## config.mk

```make
export PLATFORM = asap7
export DESIGN_NAME = md4_sched
export DESIGN_NICKNAME = d
export VERILOG_FILES = /design/src/rtl/md4_pkg.sv /design/src/rtl/rr_arbiter.sv /design/src/rtl/md4_sched.sv
export SDC_FILE = /design/constraint.sdc
export NUM_CORES = 2
export LEC_CHECK = 0
export ABC_AREA = 1
export BUFFER_PORTS_ARGS = -buffer_cell BUFx2_ASAP7_75t_R
export CAP_MARGIN = 5
export CORE_UTILIZATION = 40
export CORNER = BC
export CTS_CLUSTER_SIZE = 14
export DETAILED_ROUTE_END_ITERATION = 8
export HOLD_SLACK_MARGIN = 3.0
export PLACE_DENSITY_LB_ADDON = 0.3
export SYNTH_ARGS = -nofsm -noshare
export SYNTH_HDL_FRONTEND = slang
export SYNTH_SLANG_ARGS = --single-unit
```

## constraint.sdc

```tcl
# times in ps, capacitances in fF
create_clock -name clk -period 4030 [get_ports clk]
set_clock_uncertainty 10 [all_clocks]
set_input_delay 604.5 -clock clk [delete_from_list [all_inputs] [get_ports clk]]
set_output_delay 604.5 -clock clk [all_outputs]
set_load 5 [all_outputs]
```

## src/rtl/md4_pkg.sv

```systemverilog
// Shared types for the md4 candidate scheduler.
package md4_pkg;
  localparam int DIGEST_W = 128;

  typedef enum logic [1:0] {
    SLOT_FREE = 2'd0,
    SLOT_RUN  = 2'd1,
    SLOT_CMP  = 2'd2
  } slot_t;
endpackage

```

## src/rtl/rr_arbiter.sv

```systemverilog
// Round-robin arbiter: first set request at or after ptr, one-hot grant.
module rr_arbiter #(
  parameter int N  = 4,
  parameter int PW = $clog2(N)
) (
  input  logic [N-1:0]  req,
  input  logic [PW-1:0] ptr,
  output logic [N-1:0]  gnt
);
  always_comb begin
    int   j;
    logic found;
    gnt   = '0;
    found = 1'b0;
    for (int k = 0; k < N; k++) begin
      j = int'(ptr) + k;
      if (j >= N) j = j - N;
      if (!found && req[j]) begin
        gnt[j] = 1'b1;
        found  = 1'b1;
      end
    end
  end
endmodule

```

## src/rtl/md4_sched.sv

```systemverilog
// Dispatches candidates to md4 cores and compares returned digests.
// Optional MD4_SCHED_STATS_EN adds compare / spurious-done counters.
module md4_sched
  import md4_pkg::*;
#(
  parameter int NUM_CORES = 4,
  parameter int IDX_W     = 32
) (
  input  logic                          clk,
  input  logic                          reset,
  input  logic                          enable,
  input  logic                          cand_valid,
  input  logic [IDX_W-1:0]              cand_idx,
  output logic                          cand_ready,
  output logic [NUM_CORES-1:0]          core_start,
  input  logic [NUM_CORES-1:0]          core_done,
  input  logic [NUM_CORES*DIGEST_W-1:0] core_digest,
  input  logic [DIGEST_W-1:0]           target_digest,
  input  logic                          target_load,
  output logic                          match_valid,
  output logic [IDX_W-1:0]              match_idx,
`ifdef MD4_SCHED_STATS_EN
  output logic [31:0]                   stat_done_cnt,
  output logic [15:0]                   stat_err_cnt,
`endif
  output logic                          idle
);
  localparam int PW = $clog2(NUM_CORES);

  slot_t                state [NUM_CORES];
  logic [IDX_W-1:0]     tag   [NUM_CORES];
  logic [DIGEST_W-1:0]  dig   [NUM_CORES];
  logic [DIGEST_W-1:0]  target;
  logic [PW-1:0]        rr_ptr, cmp_ptr;

  logic [NUM_CORES-1:0] free, run, cmp_req;
  logic [NUM_CORES-1:0] disp_gnt, cmp_gnt, spur;
  logic [PW-1:0]        disp_idx, cmp_idx;
  logic                 take, cmp_any;

  always_comb begin
    free     = '0;
    run      = '0;
    cmp_req  = '0;
    disp_idx = '0;
    cmp_idx  = '0;
    for (int i = 0; i < NUM_CORES; i++) begin
      free[i]    = state[i] == SLOT_FREE;
      run[i]     = state[i] == SLOT_RUN;
      cmp_req[i] = state[i] == SLOT_CMP;
      if (disp_gnt[i]) disp_idx = PW'(i);
      if (cmp_gnt[i])  cmp_idx  = PW'(i);
    end
  end

  assign cand_ready = enable & (|free);
  assign take       = cand_valid & cand_ready;
  assign cmp_any    = |cmp_req;
  assign spur       = core_done & ~run;
  assign idle       = &free;

  rr_arbiter #(.N(NUM_CORES), .PW(PW)) u_disp_arb (
    .req (free),
    .ptr (rr_ptr),
    .gnt (disp_gnt)
  );

  rr_arbiter #(.N(NUM_CORES), .PW(PW)) u_cmp_arb (
    .req (cmp_req),
    .ptr (cmp_ptr),
    .gnt (cmp_gnt)
  );

  function automatic logic [PW-1:0] ptr_next(input logic [PW-1:0] p);
    return (p == PW'(NUM_CORES - 1)) ? '0 : p + PW'(1);
  endfunction

  always_ff @(posedge clk or posedge reset) begin
    if (reset) begin
      for (int i = 0; i < NUM_CORES; i++) begin
        state[i] <= SLOT_FREE;
        tag[i]   <= '0;
        dig[i]   <= '0;
      end
      target      <= '0;
      rr_ptr      <= '0;
      cmp_ptr     <= '0;
      core_start  <= '0;
      match_valid <= 1'b0;
      match_idx   <= '0;
    end else begin
      core_start  <= take ? disp_gnt : '0;
      match_valid <= 1'b0;
      if (target_load) target <= target_digest;
      // Grant, done and compare only ever touch slots in distinct states.
      for (int i = 0; i < NUM_CORES; i++) begin
        if (take && disp_gnt[i]) begin
          state[i] <= SLOT_RUN;
          tag[i]   <= cand_idx;
        end else if (run[i] && core_done[i]) begin
          state[i] <= SLOT_CMP;
          dig[i]   <= core_digest[i*DIGEST_W +: DIGEST_W];
        end else if (cmp_gnt[i]) begin
          state[i] <= SLOT_FREE;
        end
      end
      if (take) rr_ptr <= ptr_next(disp_idx);
      if (cmp_any) begin
        cmp_ptr <= ptr_next(cmp_idx);
        if (dig[cmp_idx] == target) begin
          match_valid <= 1'b1;
          match_idx   <= tag[cmp_idx];
        end
      end
    end
  end

`ifdef MD4_SCHED_STATS_EN
  logic [4:0]  spur_n;
  logic [16:0] err_sum;

  always_comb begin
    spur_n = '0;
    for (int i = 0; i < NUM_CORES; i++) spur_n = spur_n + 5'(spur[i]);
    err_sum = {1'b0, stat_err_cnt} + 17'(spur_n);
  end

  always_ff @(posedge clk or posedge reset) begin
    if (reset) begin
      stat_done_cnt <= '0;
      stat_err_cnt  <= '0;
    end else begin
      if (cmp_any && stat_done_cnt != 32'hFFFF_FFFF)
        stat_done_cnt <= stat_done_cnt + 32'd1;
      stat_err_cnt <= err_sum[16] ? 16'hFFFF : err_sum[15:0];
    end
  end
`else
  logic unused_spur;
  assign unused_spur = ^spur;
`endif
endmodule

```

# Word-level counts from Yosys, hierarchy flattened
# Cells that the tools add are included.
[classes]
add_sub_neg = 16
reduce_logical = 44
order_cmp = 25
n_mux = 91
n_bitwise = 13
eq_ne = 11
[op_table]
columns = ["cell", "n"]
rows = [
  ["$mux 32", 10],
  ["$bmux 128 s2", 1],
  ["$ge 32x1->1 const B", 8],
  ["$lt 32x4->1 const B", 8],
  ["$mux 128", 2],
  ["$ge 32x4->1 const B", 6],
  ["$sub 32x4->32 const B", 6],
  ["$eq 128x128->1", 1],
  ["$bmux 32 s2", 1],
  ["$mux 2", 18],
  ["$mux 4", 9],
  ["$mux 1", 34],
  ["$or 4x4->4", 6],
  ["$logic_and 1x1->1", 22],
  ["$bmux 1 s2", 8],
  ["$demux 1 s2", 8],
  ["$add 2x2->3 const B", 4],
  ["$eq 2x2->1 const B", 6],
  ["$reduce_bool 3->1", 4],
  ["$reduce_and 2->1", 5],
  ["$eq 2x1->1 const B", 4],
  ["$logic_not 2->1", 4],
  ["$reduce_or 4->1", 2],
  ["$sub 2x3->4 const B", 2],
  ["other kinds (9)", 21],
]
[word_totals]
out_inout_bits = 39
register_bits = 817
elab_cells = 218
input_bits = 681

# Logic depth before layout (Yosys ltp)
[logic_depth]
word_depth = 25
depth_mapped = 27

# By module
# A second synthesis with hierarchy kept.
[hier_totals]
cells_unflattened = 4758
area_unflattened_um2 = 671.759
[by_module_without_submodules]
columns = ["module", "area_per_inst_um2", "seq_area_each_um2", "cells_each", "instances"]
rows = [
  ["md4_sched", 657.718, 309.708, 4632, 1],
  ["rr_arbiter (u_disp_arb)", 7.363, 0.000, 69, 1],
  ["rr_arbiter (u_cmp_arb)", 6.678, 0.000, 57, 1],
]

# Worst setup path before layout
# Ideal clock, no wire load.
[synth_path]
kind = "input -> output"
start = "input enable"
end = "output cand_ready"
path_stages = 2
path_slack_ps = 2775.4
arrival_ps = 640.1
cell_sequence = "OA21x2 -> BUFx2"
[synth_via]
elab_chain_len = 1
[synth_lines]
columns = ["element", "line", "source"]
rows = [
  ["from (decl)", "md4_sched.sv:11", "input logic enable,"],
  ["$and 1x1->1", "md4_sched.sv:56", "assign cand_ready = enable & (|free);"],
  ["to (decl)", "md4_sched.sv:14", "output logic cand_ready,"],
]
# Every way passes these cells.

# Worst setup path in the final report
# Same ends and word-level chain as after synthesis.

==> summary.md <==
| Metric | Value |
|---|---|
| Register area | `310 um2` |
| R2R Setup Slk | `3064 ps` |
| Max-cap violations | `0` |
| Worst min-delay path class | `flop to flop` |
| Share of layout cells above drive strength 1 | `16.6%` |
| Drt pass-1 iters | `4` |
| Final Hold Vio Count | `0` |
| CTS root buf | `BUFx16f` |
| Worst Setup SP | `enable` |
| Row count | `162` |
| Gates resized, CTS repair | `0` |
| Syn_area_per_cell | `0.131 um2` |
| Fillers | `9779` |
| Io pins | `720` |
| R2R depth | `24` |
| RSZ-0062 raised after global routing | `false` |
| Die H | `45.9 um` |
| XOR/XNOR share of the synthesized area | `0.376%` |
| CTS hold repair buffers | `0` |
| Largest net degree at the start of global routing | `117` |
| Final Net Count | `7848` |
| Reg2Reg Launch Point | `cmp_ptr[0]` |
| Worst EP required | `3416 ps` |
| Arrival time worst endpoint | `657 ps` |
| ANT nets after route | `0` |
| WHS | `35.7 ps` |
| Synth unique cells | `38` |
| Inserted Clock Buffers | `68` |
| CP max FO | `4` |
| DRT iter0 DRCs | `1111` |
| Die ar. | `2110 um2` |
| Core area | `1920 um2` |
| Fin. max-slew vios | `0` |
| Setup Fix Bufs, Post-CTS | `0` |
| Post-Synthesis Cells | `5873` |
| Endpoints failing setup | `0` |
| Routed wire length | `24100 um` |
| WS Path Type | `input pin to output pin` |
| Synthesized flop and latch total | `817` |
| DRC Markers | `0` |
| CTS tree | `done` |
| Fmax | `786 MHz` |
| Vias in the first global route | `50600` |
| Slew @ Worst Pin | `312 ps` |
| Synthesized area | `771 um2` |
| Clk sinks | `817` |
| Dpl hpwl | `17800 um` |
| Tmin final | `1272 ps` |
| Complex-gate fraction of the synthesized area | `24.2%` |
| Drt wl/cell | `3.18 um` |
| Worst Setup EP | `cand_ready` |
| Simple-gate share of the synthesized area | `28.2%` |
| Slew headroom | `2.50%` |
| GR Overflow Total | `0` |
| Area grow syn2layout | `14.2%` |
| Crit. End Element | `output pin` |
| Ys flop type | `DFFASRHQNx1` |
| TNS Setup | `0 ps` |
| Worst Setup Start Kind | `input pin` |
| Worst R2R End | `match_idx[29]` |
| Clk buf depth | `3` |
| Sequential area share after synthesis | `40.2%` |
| Outcome | `finished clean` |
| Ys Warns | `1` |
| Multi-input logic area | `408 um2` |
| DR vias/cell | `7.71` |
| Async set-reset flop share out of synthesis | `100%` |
| Reg clk slew, reported paths | `11 ps` |
| Chip width | `45.9 um` |
| GRT Util Overall | `13.4%` |
| # port buffers | `719` |
| Starting Density | `40.2%` |
| First-pass GRT wire length | `33800 um` |
| Vias | `58400` |
| Adder-cell area share of the yosys netlist | `0%` |
| Placer Congestion | `0.629` |
| Largest family of logic cells by synthesized area | `simple AND/OR/NAND/NOR gates` |
| Ant diodes | `0` |
| Worst-skew pair later-pin latency | `78 ps` |
| H-Tree Depth | `3` |
| Final worst-path cycle share | `31.6%` |
cells in the final DEF, fill, tap and decap left out, drive strengths merged, types with 35 or more instances in the layout:
cell	instances
AO32	35
BUF	861
AOI21	358
AO21	699
TIEHI	817
DFFASRHQN	817
NOR2	1245
NAND2	795
OAI21	453
INV	533
NAND3	119
OA21	210
AND2	68
NOR3	42
worst min-delay path by stage:
stage	start	to	slack (ps)	cells after the start
CTS	match_idx[17]	match_idx[17]	36	3
global placement	match_idx[17]	match_idx[17]	35	3
finish	match_idx[17]	match_idx[17]	36	3
floorplan	dig[426]	dig[426]	36	2
detailed placement	match_idx[17]	match_idx[17]	35	3
global route	match_idx[9]	match_idx[9]	38	3
logic make-up after synthesis:
logic type,count (synthesis)
AO/OA/AOI/OAI,1788
XOR/XNOR,18
buffers and inverters,913
flip-flops,817
other,1
AND/OR/NAND/NOR,2336
layout make-up:
| class | instances | area share, % |
|---|---|---|
| well taps | 406 | 1.34 |
| multi-input cells | 4142 | 46.3 |
| tie cells | 817 | 4.06 |
| clock inverters | 5 | 0.162 |
| flip-flops and latches | 817 | 35.2 |
| inverters | 531 | 2.65 |
| repair buffers | 790 | 6.91 |
| clock buffers | 71 | 3.37 |
synth_stat cells, types with 17 or more instances:
library cell	n	area (um2)
BUFx3	75	6.56
DFFASRHQNx1	817	310
NAND2x1	793	69.4
OAI21x1	453	52.8
BUFx2	269	19.6
AOI211x1	25	4.37
INVx1	530	23.2
AND4x1	31	3.16
NOR3x1	40	6.42
OA21x2	210	21.4
AND3x1	19	1.66
AO32x1	35	4.08
BUFx4f	17	1.98
AO21x1	699	61.1
AND2x2	68	5.95
AOI21x1	358	41.8
NAND3x1	118	18.9
NOR2x1	1240	108
worst max-delay path, stage by stage:
cell and delay, ps:
BUFx2 11, OA21x2 20, BUFx2 21
stage by stage:
step                      setup slack [ps]  instances  util, %  instance area, um2
after global placement                2759       7499     44.2                 848
final                                 2758       7579     45.9                 881
after global routing                  2757       7579     45.9                 881
after floorplan                       1836       6689        -                 807
after detailed placement              2758       7499     44.2                 848
after CTS                             2758       7575     45.8                 879
state kept, by name (all words and copies together), names as in the netlist:
signal,cells
dig,512
tag,128
target,128
match_idx,32
state,8
core_start,4
cmp_ptr,2
rr_ptr,2
match_valid,1
layer usage:
metal	vias up	part of all wire, %	GRT usage, %	wire (um)
M7	-	0	0	0
M6	0	0	0	0
M5	2	4.2	3.66	1020
M4	583	13	4.60	3110
M3	4286	47	26.4	11400
M2	32900	36	31.4	8630
M1	20600	-	-	-
Power is left out: the tool's default activity adds up to more than one toggle a clock period on the data nets, which glitch-free logic cannot reach.
